===== src/rtl/regfile_pkg.sv =====
// Shared register-file constants: default widths and MIPS register indices.
package regfile_pkg;

  localparam int unsigned RF_DATA_W = 32;
  localparam int unsigned RF_ADDR_W = 5;

  // MIPS architectural register indices
  localparam int unsigned REG_ZERO  = 0;
  localparam int unsigned REG_RA    = 31;

endpackage : regfile_pkg


===== src/rtl/rf_read_port.sv =====
// One combinational read port: stored value with same-cycle write bypass
// (port 1 has priority over port 0) and busy bypass for a same-cycle clear.
// Ports:
//   rd_addr            read address
//   stored, busy       array value and busy bit at rd_addr (0 for register 0)
//   wr_en0/addr0/data0 write port 0 (ALU writeback)
//   wr_en1/addr1/data1 write port 1 (load writeback, clears busy)
//   rd_data_c          bypassed read data
//   rd_busy_c          busy flag with a same-cycle port-1 clear applied
module rf_read_port
  import regfile_pkg::*;
#(
  parameter int unsigned DATA_W = RF_DATA_W,
  parameter int unsigned ADDR_W = RF_ADDR_W
) (
  input  logic [ADDR_W-1:0] rd_addr,
  input  logic [DATA_W-1:0] stored,
  input  logic              busy,
  input  logic              wr_en0,
  input  logic [ADDR_W-1:0] wr_addr0,
  input  logic [DATA_W-1:0] wr_data0,
  input  logic              wr_en1,
  input  logic [ADDR_W-1:0] wr_addr1,
  input  logic [DATA_W-1:0] wr_data1,
  output logic [DATA_W-1:0] rd_data_c,
  output logic              rd_busy_c
);

  logic hit0;
  logic hit1;
  logic nonzero;

  // Bypass mux; register 0 never bypasses so it always reads zero
  always_comb begin
    rd_data_c = stored;
    rd_busy_c = busy;
    nonzero   = (rd_addr != ADDR_W'(REG_ZERO));
    hit0      = wr_en0 && (wr_addr0 == rd_addr);
    hit1      = wr_en1 && (wr_addr1 == rd_addr);
    if (nonzero && hit1) begin
      rd_data_c = wr_data1;
    end else if (nonzero && hit0) begin
      rd_data_c = wr_data0;
    end
    if (hit1) begin
      rd_busy_c = 1'b0;
    end
  end

endmodule : rf_read_port


===== src/rtl/regfile_scoreboard.sv =====
// Two-read / two-write register file with a per-register busy scoreboard
// tracking outstanding loads, plus a registered count of busy registers.
// Ports:
//   clk, rst                 clock, asynchronous active-high reset
//   rd_addr_a/b              read port addresses
//   rd_data_a/b              read data (combinational, write-bypassed)
//   rd_busy_a/b              addressed register has a pending load
//   wr_en0/addr0/data0       write port 0 (ALU writeback)
//   wr_en1/addr1/data1       write port 1 (load writeback, clears busy)
//   claim_en, claim_addr     mark a register busy (load issued)
//   flush                    clear every busy bit
//   busy_cnt                 number of busy registers
module regfile_scoreboard
  import regfile_pkg::*;
#(
  parameter int unsigned DATA_W = RF_DATA_W,
  parameter int unsigned ADDR_W = RF_ADDR_W
) (
  input  logic              clk,
  input  logic              rst,
  input  logic [ADDR_W-1:0] rd_addr_a,
  input  logic [ADDR_W-1:0] rd_addr_b,
  output logic [DATA_W-1:0] rd_data_a,
  output logic [DATA_W-1:0] rd_data_b,
  output logic              rd_busy_a,
  output logic              rd_busy_b,
  input  logic              wr_en0,
  input  logic [ADDR_W-1:0] wr_addr0,
  input  logic [DATA_W-1:0] wr_data0,
  input  logic              wr_en1,
  input  logic [ADDR_W-1:0] wr_addr1,
  input  logic [DATA_W-1:0] wr_data1,
  input  logic              claim_en,
  input  logic [ADDR_W-1:0] claim_addr,
  input  logic              flush,
  output logic [ADDR_W:0]   busy_cnt
);

  localparam int unsigned NREG  = 2 ** ADDR_W;
  localparam int unsigned CNT_W = ADDR_W + 1;

  // Register 0 is hardwired to zero, so only entries 1..NREG-1 are stored
  logic [DATA_W-1:0] regs [NREG-1:1];
  logic [NREG-1:1]   busy_q;
  logic [NREG-1:0]   busy_vec;
  logic [DATA_W-1:0] stored_a;
  logic [DATA_W-1:0] stored_b;
  logic              claim_ok;
  logic              clear_ok;
  logic              cnt_inc;
  logic              cnt_dec;
  logic [CNT_W-1:0]  cnt_next;

  // Stored values and busy bits as seen by the read ports
  always_comb begin
    busy_vec = {busy_q, 1'b0};
    stored_a = '0;
    stored_b = '0;
    if (rd_addr_a != ADDR_W'(REG_ZERO)) stored_a = regs[rd_addr_a];
    if (rd_addr_b != ADDR_W'(REG_ZERO)) stored_b = regs[rd_addr_b];
  end

  // Incremental count update; a claim of the register being cleared keeps it busy
  always_comb begin
    claim_ok = claim_en && (claim_addr != ADDR_W'(REG_ZERO));
    clear_ok = wr_en1 && (wr_addr1 != ADDR_W'(REG_ZERO));
    cnt_inc  = claim_ok && !busy_vec[claim_addr];
    cnt_dec  = clear_ok && busy_vec[wr_addr1] &&
               !(claim_ok && (claim_addr == wr_addr1));
    cnt_next = busy_cnt + CNT_W'(cnt_inc) - CNT_W'(cnt_dec);
  end

  // Data storage; port 1 wins on a same-address double write
  always_ff @(posedge clk or posedge rst) begin
    if (rst) begin
      for (int unsigned r = 1; r < NREG; r++) regs[r] <= '0;
    end else begin
      for (int unsigned r = 1; r < NREG; r++) begin
        if (wr_en1 && (wr_addr1 == ADDR_W'(r))) begin
          regs[r] <= wr_data1;
        end else if (wr_en0 && (wr_addr0 == ADDR_W'(r))) begin
          regs[r] <= wr_data0;
        end
      end
    end
  end

  // Busy scoreboard: flush beats claim, claim beats port-1 clear
  always_ff @(posedge clk or posedge rst) begin
    if (rst) begin
      busy_q <= '0;
    end else begin
      for (int unsigned r = 1; r < NREG; r++) begin
        if (flush) begin
          busy_q[r] <= 1'b0;
        end else if (claim_en && (claim_addr == ADDR_W'(r))) begin
          busy_q[r] <= 1'b1;
        end else if (wr_en1 && (wr_addr1 == ADDR_W'(r))) begin
          busy_q[r] <= 1'b0;
        end
      end
    end
  end

  always_ff @(posedge clk or posedge rst) begin
    if (rst) begin
      busy_cnt <= '0;
    end else if (flush) begin
      busy_cnt <= '0;
    end else begin
      busy_cnt <= cnt_next;
    end
  end

  rf_read_port #(
    .DATA_W (DATA_W),
    .ADDR_W (ADDR_W)
  ) u_rd_a (
    .rd_addr   (rd_addr_a),
    .stored    (stored_a),
    .busy      (busy_vec[rd_addr_a]),
    .wr_en0    (wr_en0),
    .wr_addr0  (wr_addr0),
    .wr_data0  (wr_data0),
    .wr_en1    (wr_en1),
    .wr_addr1  (wr_addr1),
    .wr_data1  (wr_data1),
    .rd_data_c (rd_data_a),
    .rd_busy_c (rd_busy_a)
  );

  rf_read_port #(
    .DATA_W (DATA_W),
    .ADDR_W (ADDR_W)
  ) u_rd_b (
    .rd_addr   (rd_addr_b),
    .stored    (stored_b),
    .busy      (busy_vec[rd_addr_b]),
    .wr_en0    (wr_en0),
    .wr_addr0  (wr_addr0),
    .wr_data0  (wr_data0),
    .wr_en1    (wr_en1),
    .wr_addr1  (wr_addr1),
    .wr_data1  (wr_data1),
    .rd_data_c (rd_data_b),
    .rd_busy_c (rd_busy_b)
  );

endmodule : regfile_scoreboard

===== config.mk =====
export PLATFORM = ihp-sg13g2
export DESIGN_NAME = regfile_scoreboard
export DESIGN_NICKNAME = d
export VERILOG_FILES = /design/src/rtl/regfile_pkg.sv /design/src/rtl/rf_read_port.sv /design/src/rtl/regfile_scoreboard.sv
export SDC_FILE = /design/constraint.sdc
export NUM_CORES = 2
export LEC_CHECK = 0
export BUFFER_PORTS_ARGS = -buffer_cell sg13g2_buf_1
export CAP_MARGIN = 20
export CORE_AREA = 22 22 497 500
export CTS_CLUSTER_DIAMETER = 50
export DETAILED_ROUTE_END_ITERATION = 16
export DIE_AREA = 0 0 519 522
export PLACE_DENSITY = 0.91
export SYNTH_ARGS = -nofsm -noshare
export SYNTH_HDL_FRONTEND = slang
export SYNTH_HIERARCHICAL = 1
export SYNTH_SLANG_ARGS = --single-unit

===== constraint.sdc =====
create_clock -name clk -period 17.6 [get_ports clk]
set_clock_uncertainty 0.15 [all_clocks]
set_input_delay 0 -clock clk [delete_from_list [all_inputs] [get_ports clk]]
set_output_delay 0 -clock clk [all_outputs]
set_load 0.01 [all_outputs]

===== ihp-sg13g2_excerpts/config.mk =====
# Excerpt of ihp-sg13g2/config.mk
# The design's config.mk overrides what is set with ?=.
export DONT_USE_CELLS += \
sg13g2_lgcp_1 \
sg13g2_sighold \
sg13g2_slgcp_1 \
sg13g2_dfrbp_2
export IO_PLACER_V ?= Metal2
export IO_PLACER_H ?= Metal3
export CORE_MARGIN ?= 17.5
export PLACE_DENSITY ?= 0.65
export MIN_ROUTING_LAYER    ?= Metal2
export MAX_ROUTING_LAYER    ?= Metal5

===== ihp-sg13g2_excerpts/tech.lef =====
# Excerpt of ihp-sg13g2/lef/sg13g2_tech.lef
LAYER Metal1
  TYPE ROUTING ;
  DIRECTION HORIZONTAL ;
  PITCH 0.42 ;
  WIDTH 0.16 ;
END Metal1
LAYER Metal2
  TYPE ROUTING ;
  DIRECTION VERTICAL ;
  PITCH 0.48 ;
  WIDTH 0.20 ;
END Metal2
LAYER Metal3
  TYPE ROUTING ;
  DIRECTION HORIZONTAL ;
  PITCH 0.42 ;
  WIDTH 0.20 ;
END Metal3
LAYER Metal4
  TYPE ROUTING ;
  DIRECTION VERTICAL ;
  PITCH 0.48 ;
  WIDTH 0.20 ;
END Metal4
LAYER Metal5
  TYPE ROUTING ;
  DIRECTION HORIZONTAL ;
  PITCH 0.42 ;
  WIDTH 0.20 ;
END Metal5
# Excerpt of ihp-sg13g2/lef/sg13g2_stdcell.lef
SITE CoreSite
  CLASS CORE ;
  SIZE 0.48 BY 3.78 ;
END CoreSite

===== ihp-sg13g2_excerpts/setRC.tcl =====
# Excerpt of ihp-sg13g2/setRC.tcl
# Resistance in kohm and capacitance in pF, per um of wire. Final timing uses extracted values instead.
set_layer_rc -layer Metal2 -resistance 2.53519E-03 -capacitance 1.69121E-04
set_layer_rc -layer Metal3 -resistance 1.54329E-03 -capacitance 1.82832E-04
set_layer_rc -layer Metal4 -resistance 6.31424E-04 -capacitance 1.66454E-04
set_layer_rc -layer Metal5 -resistance 6.84051E-04 -capacitance 8.57431E-05
set_wire_rc -signal -resistance 2.07259E-03 -capacitance 1.73072E-04
set_wire_rc -clock -resistance 2.48603E-03 -capacitance 1.44812E-04

===== ihp-sg13g2_excerpts/cells.lib =====
/* An excerpt, not the whole library; the values are those that the flow read. It holds, for a
   selection of cell families, the type with the most total area after synthesis. It also covers
   part of the worst setup path after layout. Delay tables are given for some arcs of that path, cut
   to the rows and columns near its slews and loads. Of an arc's conditions, only those that set its
   delay on the path are kept. Other cells, attributes and tables are omitted. */
/* ihp-sg13g2/lib/sg13g2_stdcell_typ_1p20V_25C.lib */
library (sg13g2_stdcell_typ_1p20V_25C) {
  delay_model : table_lookup;
  capacitive_load_unit (1,pf);
  leakage_power_unit : "1pW";
  time_unit : "1ns";
  voltage_unit : "1V";
  nom_temperature : 25;
  nom_voltage : 1.2;
  operating_conditions (sg13g2_stdcell_typ_1p20V_25C) {
    process : 1;
    temperature : 25;
    voltage : 1.2;
  }
  lu_table_template (TIMING_DELAY_7x7ds1) {
    variable_1 : input_net_transition;
    variable_2 : total_output_net_capacitance;
  }
  cell (sg13g2_a21o_1) {
    area : 12.7008;
    pin (X) {
      direction : "output";
      function : "((A1*A2)+B1)";
      max_capacitance : 0.3;
      timing () {
        related_pin : "B1";
        timing_sense : positive_unate;
        timing_type : combinational;
        when : "(A1 * !A2)";
        cell_fall (TIMING_DELAY_7x7ds1) {
          index_1 ("0.0186, 0.0966");
          index_2 ("0.001, 0.0234");
          values ( \
            "0.0901402, 0.154753", \
            "0.12255, 0.187535" \
          );
        }
      }
    }
    pin (A1) {
      direction : "input";
      capacitance : 0.00271758;
      rise_capacitance : 0.00270998;
      fall_capacitance : 0.00272519;
    }
    pin (A2) {
      direction : "input";
      capacitance : 0.00280734;
      rise_capacitance : 0.00285139;
      fall_capacitance : 0.00276328;
    }
    pin (B1) {
      direction : "input";
      capacitance : 0.00263163;
      rise_capacitance : 0.00269596;
      fall_capacitance : 0.00256731;
    }
  }
  cell (sg13g2_a21oi_1) {
    area : 9.072;
    cell_leakage_power : 114.477;
    pin (Y) {
      direction : "output";
      function : "!((A1*A2)+B1)";
      max_capacitance : 0.3;
    }
    pin (A1) {
      direction : "input";
      capacitance : 0.00301392;
      rise_capacitance : 0.00298592;
      fall_capacitance : 0.00304192;
    }
    pin (A2) {
      direction : "input";
      capacitance : 0.00304949;
      rise_capacitance : 0.00309582;
      fall_capacitance : 0.00300316;
    }
    pin (B1) {
      direction : "input";
      capacitance : 0.00287829;
      rise_capacitance : 0.0029488;
      fall_capacitance : 0.00280779;
    }
  }
  cell (sg13g2_buf_1) {
    area : 7.2576;
    pin (X) {
      direction : "output";
      function : "A";
      max_capacitance : 0.3;
      timing () {
        related_pin : "A";
        timing_sense : positive_unate;
        timing_type : combinational;
        cell_rise (TIMING_DELAY_7x7ds1) {
          index_1 ("0.0186, 0.0966, 0.174, 0.3294, 0.6408");
          index_2 ("0.001, 0.0234, 0.039, 0.0648, 0.108");
          values ( \
            "0.0497009, 0.115315, 0.158891, 0.230819, 0.350969", \
            "0.0829743, 0.149228, 0.192875, 0.26469, 0.385024", \
            "0.103788, 0.170779, 0.214343, 0.286279, 0.406452", \
            "0.132908, 0.202704, 0.246186, 0.317797, 0.437829", \
            "0.172056, 0.249008, 0.292117, 0.363637, 0.483223" \
          );
        }
      }
    }
    pin (A) {
      direction : "input";
      capacitance : 0.00226339;
      rise_capacitance : 0.00229273;
      fall_capacitance : 0.00223405;
    }
  }
  cell (sg13g2_dfrbpq_1) {
    area : 48.9888;
    cell_leakage_power : 510.516;
    pin (Q) {
      direction : "output";
      function : "IQ";
      max_capacitance : 0.3;
    }
    pin (CLK) {
      direction : "input";
      capacitance : 0.00276968;
      rise_capacitance : 0.00296935;
      fall_capacitance : 0.00253673;
    }
    pin (D) {
      direction : "input";
      capacitance : 0.00141962;
      rise_capacitance : 0.00140953;
      fall_capacitance : 0.00142972;
    }
    pin (RESET_B) {
      direction : "input";
      capacitance : 0.00508666;
      rise_capacitance : 0.00509659;
      fall_capacitance : 0.00507838;
    }
    ff (IQ,IQN) {
      clear : "RESET_B'";
      clocked_on : "CLK";
      next_state : "D";
    }
  }
  cell (sg13g2_inv_1) {
    area : 5.4432;
    pin (Y) {
      direction : "output";
      function : "!(A)";
      max_capacitance : 0.3;
      timing () {
        related_pin : "A";
        timing_sense : negative_unate;
        timing_type : combinational;
        cell_fall (TIMING_DELAY_7x7ds1) {
          index_1 ("0.0966, 0.174, 0.3294");
          index_2 ("0.001, 0.0234, 0.039");
          values ( \
            "0.0396842, 0.11785, 0.155482", \
            "0.0504068, 0.151895, 0.196172", \
            "0.0639681, 0.20284, 0.259958" \
          );
        }
      }
    }
    pin (A) {
      direction : "input";
      capacitance : 0.00286745;
      rise_capacitance : 0.0029192;
      fall_capacitance : 0.00281571;
    }
  }
  cell (sg13g2_mux2_1) {
    area : 18.144;
    pin (X) {
      direction : "output";
      function : "(!S*A0)+(S*A1)";
      max_capacitance : 0.3;
      timing () {
        related_pin : "A0";
        timing_sense : positive_unate;
        timing_type : combinational;
        cell_rise (TIMING_DELAY_7x7ds1) {
          index_1 ("0.0186, 0.0966, 0.174");
          index_2 ("0.001, 0.0234");
          values ( \
            "0.0777625, 0.147273", \
            "0.112718, 0.182556", \
            "0.136505, 0.207222" \
          );
        }
      }
    }
    pin (A0) {
      direction : "input";
      capacitance : 0.00278055;
      rise_capacitance : 0.00282301;
      fall_capacitance : 0.00273808;
    }
    pin (A1) {
      direction : "input";
      capacitance : 0.00288461;
      rise_capacitance : 0.0029269;
      fall_capacitance : 0.00284232;
    }
    pin (S) {
      direction : "input";
      capacitance : 0.00505031;
      rise_capacitance : 0.00509659;
      fall_capacitance : 0.00500403;
    }
  }
  cell (sg13g2_mux4_1) {
    area : 38.1024;
    cell_leakage_power : 464.975;
    pin (X) {
      direction : "output";
      function : "(A0*(!S0*!S1))+(A1*(S0*!S1))+(A2*(!S0*S1))+(A3*(S0*S1))";
      max_capacitance : 0.3;
    }
    pin (A0) {
      direction : "input";
      capacitance : 0.0027824;
      rise_capacitance : 0.00282588;
      fall_capacitance : 0.00273892;
    }
    pin (A1) {
      direction : "input";
      capacitance : 0.00275974;
      rise_capacitance : 0.00280055;
      fall_capacitance : 0.00271894;
    }
    pin (A2) {
      direction : "input";
      capacitance : 0.00278105;
      rise_capacitance : 0.0028228;
      fall_capacitance : 0.0027393;
    }
    pin (A3) {
      direction : "input";
      capacitance : 0.00284281;
      rise_capacitance : 0.00288339;
      fall_capacitance : 0.00280222;
    }
    pin (S0) {
      direction : "input";
      capacitance : 0.00824878;
      rise_capacitance : 0.00983066;
      fall_capacitance : 0.0066669;
    }
    pin (S1) {
      direction : "input";
      capacitance : 0.00501805;
      rise_capacitance : 0.0050733;
      fall_capacitance : 0.0049628;
    }
  }
  cell (sg13g2_o21ai_1) {
    area : 9.072;
    pin (Y) {
      direction : "output";
      function : "!((A1+A2)*B1)";
      max_capacitance : 0.3;
      timing () {
        related_pin : "A2";
        timing_sense : negative_unate;
        timing_type : combinational;
        cell_rise (TIMING_DELAY_7x7ds1) {
          index_1 ("0.0186, 0.0966");
          index_2 ("0.001, 0.0234");
          values ( \
            "0.0584838, 0.216364", \
            "0.0878974, 0.251992" \
          );
        }
      }
    }
    pin (A1) {
      direction : "input";
      capacitance : 0.00337155;
      rise_capacitance : 0.00346418;
      fall_capacitance : 0.00327892;
    }
    pin (A2) {
      direction : "input";
      capacitance : 0.0033406;
      rise_capacitance : 0.00352754;
      fall_capacitance : 0.00315366;
    }
    pin (B1) {
      direction : "input";
      capacitance : 0.00320963;
      rise_capacitance : 0.00329962;
      fall_capacitance : 0.00311964;
    }
  }
}

### Word level (Yosys, flattened, before mapping)

Index checks and enable logic that the tools add are counted.

* add/sub/neg operators: 2
* $lt $le $gt $ge: 4
* equal/unequal tests: 98
* muxes and demuxes: 176
* reduce and logical (&&, ||, !) cells: 175

Operator list (count)
* 32-bit two-way mux: 70
* 32-bit binary-select mux with 5-bit select: 2
* 5-bit equality test, second input constant: 48
* 5-bit by 4-bit equality test with 1-bit output, second input constant: 24
* 1-bit logical AND: 107
* 1-bit two-way mux: 99
* 3-bit nonzero test: 31
* 2-bit nonzero test: 31
* 5-bit by 3-bit equality test with 1-bit output, second input constant: 12
* 5-bit by 2-bit equality test with 1-bit output, second input constant: 6
* 5-bit equality test: 5
* 5-bit by 6-bit < comparator with 1-bit output, second input constant: 4
* 1-bit binary-select mux with 5-bit select: 4
* 5-bit nonzero test: 4
* 5-bit by 1-bit equality test with 1-bit output, second input constant: 3
* 6-bit by 1-bit adder with 6-bit output: 1
* 6-bit two-way mux: 1
* 6-bit by 1-bit subtractor with 6-bit output: 1
* 1-bit zero test: 2

* register bits: 1029
* input bits: 95
* output and inout port bits: 72
* logic and storage cells: 518

### Depth between registers and ports, before layout

* depth in word-level cells: 7
* depth in mapped cells: 13
* gate-level depth less buffers: 10

### Cells and area by module

Netlist, hierarchy kept.

By module, submodules not included
* regfile_scoreboard: times used 1, cells each 7788, area each 124955.9 um^2, sequential area each 50409.5 um^2
* rf_read_port: times used 2, cells each 284, area each 2641.2 um^2, sequential area each 0.0 um^2

### Worst setup path after synthesis

No wires, ideal clock.

* path type: reg2reg
* start point: register busy_q[31] in the netlist's numbering
* end point: register busy_cnt[4]
* setup time: 118 ps
* data arrival time: 1310 ps
* required time: 17332 ps
* setup slack: 16022 ps
* cell stages (with the launch flop): 11
* path buffers: 3
* clock period less this slack: 1578 ps
* path through: dfrbpq_1 -> buf_2 -> mux4_1 -> mux2_1 -> a21o_1 -> a221oi_1 -> buf_4 -> nand4_1 -> buf_4 -> mux2_1 -> mux2_1

* cells in the longest elaborated chain, start to end: 7
* elaborated cells between the ends (all ways): 11
* those cells by class: add/sub (2); mux (5); reduce/logical (4)

RTL lines
* from (decl): line regfile_scoreboard.sv:44 `logic [NREG-1:1] busy_q;`
* from (signal assigned): line regfile_scoreboard.sv:91 `busy_q <= '0;`
* from (signal, indexed assignment): line regfile_scoreboard.sv:95 `busy_q[r] <= 1'b0;`
* from (signal, indexed assignment): line regfile_scoreboard.sv:97 `busy_q[r] <= 1'b1;`
* 1-bit binary-select mux with 5-bit select: line regfile_scoreboard.sv:67 `cnt_inc = claim_ok && !busy_vec[claim_addr];`
* 1-bit two-way mux (not written as such): line regfile_scoreboard.sv:67
* 1-bit zero test: line regfile_scoreboard.sv:67
* 1-bit logical AND: line regfile_scoreboard.sv:67
* 6-bit by 1-bit adder with 6-bit output: line regfile_scoreboard.sv:70 `cnt_next = busy_cnt + CNT_W'(cnt_inc) - CNT_W'(cnt_dec);`
* 6-bit by 1-bit subtractor with 6-bit output *: line regfile_scoreboard.sv:70
* 6-bit two-way mux *: line regfile_scoreboard.sv:108 `end else if (flush) begin`
* to (signal assigned): line regfile_scoreboard.sv:111 `busy_cnt <= cnt_next;`
* to (decl): line regfile_scoreboard.sv:36 `output logic [ADDR_W:0] busy_cnt`

Every way passes the cells marked *; elsewhere a longest branch is shown, timed or not. The select of a mux whose other input is x is not followed.
A chain may end at the register's enable or synchronous reset.

### Worst setup path after layout

* start point: input rd_addr_a[0]
* end point: output rd_data_a[20]

* cells in the longest elaborated chain, start to end: 5
* elaborated cells between the ends (all ways): 12
* those cells by class: eq/ne (2); mux (5); reduce/logical (5)

RTL lines
* from (decl): line regfile_scoreboard.sv:21 `input logic [ADDR_W-1:0] rd_addr_a,`
* 32-bit binary-select mux with 5-bit select: line regfile_scoreboard.sv:59 `if (rd_addr_a != ADDR_W'(REG_ZERO)) stored_a = regs[rd_addr_a];`
* 32-bit two-way mux (not written as such): line regfile_scoreboard.sv:59
* 32-bit two-way mux *: line regfile_scoreboard.sv:59
* via stored_a[20]: line regfile_scoreboard.sv:46 `logic [DATA_W-1:0] stored_a;`
* 32-bit two-way mux *: line rf_read_port.sv:42 `end else if (nonzero && hit0) begin`
* 32-bit two-way mux *: line rf_read_port.sv:40 `if (nonzero && hit1) begin`
* to (decl): line regfile_scoreboard.sv:23 `output logic [DATA_W-1:0] rd_data_a,`

Mark *: on every way through the listed nets, which the timed path passes. The rest lies on a longest branch. The select of a mux whose other input is x is not followed.

### Use of the excerpt's cells after synthesis

Cells by type
* dfrbpq_1: count 1029, total area 50409.5 um^2
* mux4_1: count 381, total area 14517.0 um^2
* a21oi_1: count 1475, total area 13381.2 um^2
* o21ai_1: count 742, total area 6731.4 um^2
* mux2_1: count 314, total area 5697.2 um^2
* buf_1: count 522, total area 3788.5 um^2
* inv_1: count 162, total area 881.8 um^2
* a21o_1: count 66, total area 838.3 um^2
* types not in the excerpt (27): count 3665, total area 33993.4 um^2
* all cells: count 8356, total area 130238.2 um^2

### Slew, load and delay along the final worst setup path

With extracted wires. A load is pins plus wire; the timer also models wire resistance, so a delay can differ from the table's value at that load.

* path type: in2out
* input arrival: 0.0000 ns

Arcs
* buf_1: timing arc A->X, edges rise->rise, wire delay to the input 0.0001 ns, input slew 0.0002 ns, fanout 4, load capacitance 0.0301 pF, arc delay 0.1255 ns
* buf_1: timing arc A->X, edges rise->rise, wire delay to the input 0.0006 ns, input slew 0.1281 ns, fanout 8, load capacitance 0.0635 pF, arc delay 0.2683 ns
* buf_1: timing arc A->X, edges rise->rise, wire delay to the input 0.0032 ns, input slew 0.2628 ns, fanout 7, load capacitance 0.0654 pF, arc delay 0.3054 ns
* buf_1: timing arc A->X, edges rise->rise, wire delay to the input 0.0010 ns, input slew 0.2703 ns, fanout 8, load capacitance 0.0856 pF, arc delay 0.3618 ns
* buf_1: timing arc A->X, edges rise->rise, wire delay to the input 0.0045 ns, input slew 0.3520 ns, fanout 7, load capacitance 0.1001 pF, arc delay 0.4158 ns
* buf_1: timing arc A->X, edges rise->rise, wire delay to the input 0.0047 ns, input slew 0.4100 ns, fanout 8, load capacitance 0.0935 pF, arc delay 0.4078 ns
* buf_1: timing arc A->X, edges rise->rise, wire delay to the input 0.0002 ns, input slew 0.3832 ns, fanout 8, load capacitance 0.0886 pF, arc delay 0.3902 ns
* buf_1: timing arc A->X, edges rise->rise, wire delay to the input 0.0033 ns, input slew 0.3636 ns, fanout 7, load capacitance 0.0796 pF, arc delay 0.3630 ns
* buf_1: timing arc A->X, edges rise->rise, wire delay to the input 0.0016 ns, input slew 0.3274 ns, fanout 7, load capacitance 0.0887 pF, arc delay 0.3819 ns
* mux4_1: timing arc S0->X, edges rise->rise, wire delay to the input 0.0012 ns, input slew 0.3640 ns, fanout 1, load capacitance 0.0077 pF, arc delay 0.2640 ns
* mux2_1: timing arc A0->X, edges rise->rise, wire delay to the input 0.0001 ns, input slew 0.0582 ns, fanout 1, load capacitance 0.0049 pF, arc delay 0.1076 ns
* a21oi_1: timing arc A2->Y, edges rise->fall, wire delay to the input 0.0000 ns, input slew 0.0407 ns, fanout 1, load capacitance 0.0051 pF, arc delay 0.0694 ns
* o21ai_1: timing arc A2->Y, edges fall->rise, wire delay to the input 0.0000 ns, input slew 0.0750 ns, fanout 1, load capacitance 0.0151 pF, arc delay 0.1821 ns
* inv_1: timing arc A->Y, edges rise->fall, wire delay to the input 0.0004 ns, input slew 0.1865 ns, fanout 1, load capacitance 0.0053 pF, arc delay 0.0714 ns
* a21o_1: timing arc B1->X, edges fall->fall, wire delay to the input 0.0000 ns, input slew 0.0496 ns, fanout 1, load capacitance 0.0067 pF, arc delay 0.1195 ns
* a22oi_1: timing arc B1->Y, edges fall->rise, wire delay to the input 0.0001 ns, input slew 0.0377 ns, fanout 1, load capacitance 0.0072 pF, arc delay 0.1017 ns
* buf_1: timing arc A->X, edges rise->rise, wire delay to the input 0.0001 ns, input slew 0.0992 ns, fanout 1, load capacitance 0.0141 pF, arc delay 0.1224 ns

* data arrival time: 4.0792 ns
* required time: 17.4500 ns
* setup slack: 13.3708 ns

==> impl_metrics.py <==
metrics = {
    "placed_design": {
        "io_buffers": 166,
        "post-place-cells": 8877,
        "place.gp.congestion": 0.613,
        "hpwl_mm": 304,
    },
    "setup_path": {
        "path_depth": 17,
        "crit_family": "buffers and inverters",
        "worst-path-buf-inv": 11,
        "worstSetupStartpointType": "input port",
        "r2r-start": "busy_q[20]",
        "crit_path_top_delay_cell": "buf_1",
        "reg2reg_depth": 9,
        "crit_path_end_kind": "output port",
        "crit_chain": "buf_1, buf_1, buf_1, buf_1, buf_1, buf_1, buf_1, buf_1, buf_1, mux4_1, mux2_1, a21oi_1, o21ai_1, inv_1, a21o_1, a22oi_1, buf_1",
        "worst_path_largest_cell_delay_ns": 0.42,
        "crit_path_max_fanout": 8,
        "r2r-end": "busy_cnt[0]",
        "worstSetupEndpoint": "rd_data_a[20]",
        "cp.required_ns": 17.45,
        "cp-startpoint": "rd_addr_a[0]",
        "crit_top_cell": "buf_1",
        "worstSetupPathType": "in -> out",
        "ff2ff_setup_slack_ns": 15.34,
        "cp_data_arrival_time_ns": 4.08,
    },
    "clocking": {
        "cts_tree": "done",
        "path_clk_slew_ns": 0.03,
        "cts.root.buffer_cell": "buf_16",
        "clockBufferDepth": 4,
        "cts-buffers-inserted": 194,
        "worstSkewPairLatency_ns": 0.43,
        "htreeDepth": 5,
        "cts.sinks": 1029,
        "post-cts-setup-buffers": 0,
        "cts_resized": 0,
    },
    "yosys": {
        "yosysUniqueCellTypes": 35,
        "ys_seq_elements": 1029,
        "syn_area_um2": 130000,
        "ys_warn_count": 5,
        "synthCells": 8356,
        "syn_nets": 8451,
        "avgSynthCellArea_um2": 15.6,
        "synth_flop_cell": "dfrbpq_1",
        "yosysSeqAreaShare_pct": 38.7,
    },
    "sta": {
        "holdWs_ns": 0.119,
        "fin_crit_ns": 4.23,
        "setup_tns_ns": 0,
        "fin_crit_sh_pct": 24.0,
        "hold_viol_final": 0,
        "max_clock_freq_mhz": 236,
        "fanout_violations": 1,
        "setup_viol": 0,
        "maxSlewHeadroom_pct": 51.9,
        "drv_slew": 0,
        "rsz0062_at_grt": "no",
        "worst_pin_slew_ns": 1.21,
    },
    "pwr": {
        "p_per_area_nw_per_um2": 59.9,
        "seqPwrFrac_pct": 49.6,
        "vdd.ir_drop.worst_uv": 2220,
        "clockPowerShare_pct": 31.5,
        "power_switching_mw": 2.11,
        "p_leak_nw": 6400,
        "p_total_mw": 8.63,
        "p_comb_share_pct": 18.9,
        "switching_share_pct": 24.5,
        "p_int_mw": 6.51,
    },
    "worst_hold_path": {
        "hold_path_class": "in -> reg",
        "hold_start": "wr_data1[13]",
    },
    "cells_and_area": {
        "area_growth_pct": 10.7,
        "finalNetCount": 9300,
        "antenna_cells": 0,
        "stdcell_count": 9277,
        "drive_gt1_share_pct": 2.75,
    },
    "die": {
        "rows": 126,
        "chipHeight_um": 522,
        "die_area_um2": 271000,
        "fp.coreArea_um2": 226000,
        "tap_cells": 0,
        "initial_core_util_pct": 57.6,
        "ios": 167,
        "die_w_um": 519,
    },
    "global_routing": {
        "grt_use_total_pct": 21.1,
        "antenna_found_initial": 0,
        "grt_pass1_wl_mm": 654,
        "grt_pass1_vias": 75100,
        "grt_overflow_total": 0,
        "grt_max_degree": 17,
    },
    "drt": {
        "vias": 84100,
        "dr.pass1.iters": 8,
        "drc_errors": 0,
        "drt.antenna.violating_nets": 0,
        "drt_iter0_drc": 12000,
        "wl_per_cell_um": 50.0,
        "drt-total-wl_mm": 464,
        "viasPerCell": 9.07,
    },
    "outcome": {
        "status": "complete, but fails checks",
        "violations": "max-fanout violations",
    },
    "job": {
        "maxCapViolCount": 0,
    },
}
repair_timing:
action                                  in CTS  in global routing
endpoints found under the hold margin      719                  0
endpoints found under the setup margin       0                  0
hold buffers                               132                  0
synthesized netlist by cell type, drive strengths merged, types with 14 or more instances:
master,number,share of area (%)
nor4,72,0.64
nand3,18,0.13
nor2,512,2.9
inv,162,0.68
nor2b,858,6.0
nand2,704,3.9
o21ai,742,5.2
mux2,314,4.4
nand4,50,0.42
a21oi,1475,10
a22oi,177,1.5
mux4,381,11
xor2,14,0.16
buf,1108,7.9
a21o,66,0.64
a221oi,174,1.9
nor3,65,0.48
nand2b,139,0.97
and2,260,1.8
dfrbpq,1029,39
area by class of cell:
class / instances / area [um^2]
inverters: 162 / 882
fillers: 9482 / 82000
multi-input cells: 6057 / 68700
clock buffers: 221 / 9870
flip-flops and latches: 1029 / 50400
repair buffers: 1761 / 14000
clock inverters: 47 / 321
per-layer routing:
metal	global-route usage, %	vias to the layer above	wire length (um)
Metal5	1.56	-	18600
Metal4	9.33	1803	105000
Metal3	30.7	12500	182000
Metal2	45.2	37600	158000
Metal1	-	32200	-
flip-flops by register name, indices dropped and copies added (netlist names):
signal    flops
regs        992
busy_q       31
busy_cnt      6
cell families after synthesis:
kind of cell / Yosys count / share of synthesized area (%)
DFF: 1029 / 38.7
muxes: 695 / 15.5
AOI/OAI and AO/OA: 2634 / 19.5
buffers and inverters: 1270 / 8.57
and+or+nand+nor: 2706 / 17.5
xor gates and xnor gates: 22 / 0.245
worst register-to-register path: cells and delay by family, from the launching register on:
kind,cells,stage delay [ns]
buffers and inverters,2,0.79
muxes,2,0.38
AOI/OAI and AO/OA,2,0.25
xor gates and xnor gates,2,0.25
DFF,1,0.23
and+or+nand+nor,1,0.08
worst min path at each step:
| stage | end | slack [ns] | cells past startpoint |
|---|---|---|---|
| 2_1_floorplan | rd_data_a[0] | -0.05 | 2 |
| 6_report | regs[973] | 0.12 | 4 |
| 5_1_grt | regs[973] | 0.01 | 4 |
| 3_5_place_dp | regs[940] | 0.07 | 3 |
| 3_3_place_gp | regs[940] | 0.06 | 3 |
| 4_1_cts | regs[453] | 0.003 | 4 |
placed cells by master (no fill, tap or decap), types with 14 or more instances in the layout:
cell type      Yosys  routed
a21oi_1         1475    1475
nand2b_1         138     138
buf_1            522    1629
nor2_1           511     511
buf_16             2     214
and2_1           260     260
nor2b_1          858     858
a221oi_1         174     174
xor2_1            14      14
nand2_1          703     703
a22oi_1          177     177
mux4_1           381     381
mux2_1           314     314
a21o_1            66      66
nor4_1            68      68
nand4_1           50      50
inv_1            162     187
dfrbpq_1        1029    1029
nor3_1            60      60
nand3_1           18      18
inv_2              0      15
dlygate4sd3_1      0     132
o21ai_1          742     742
power by group through the flow:
stage,registers (mW),logic [mW],clock network [mW]
after floorplan,4.32,1.13,0
after global placement,4.19,1.36,0
after detailed placement,4.22,1.43,0
after CTS,4.22,1.53,2.64
after global routing,4.29,1.70,2.75
final,4.28,1.63,2.71
through the flow:
step	cell area, um^2	setup WS (ns)	utilization (%)
4_1_cts	144000	13.69	63.7
6_report	144000	13.37	63.7
2_1_floorplan	130000	0.0167	-
5_1_grt	144000	13.35	63.7
3_3_place_gp	132000	13.93	58.3
3_5_place_dp	132000	13.78	58.3
No activity file was read; power rests on OpenSTA's default activity.
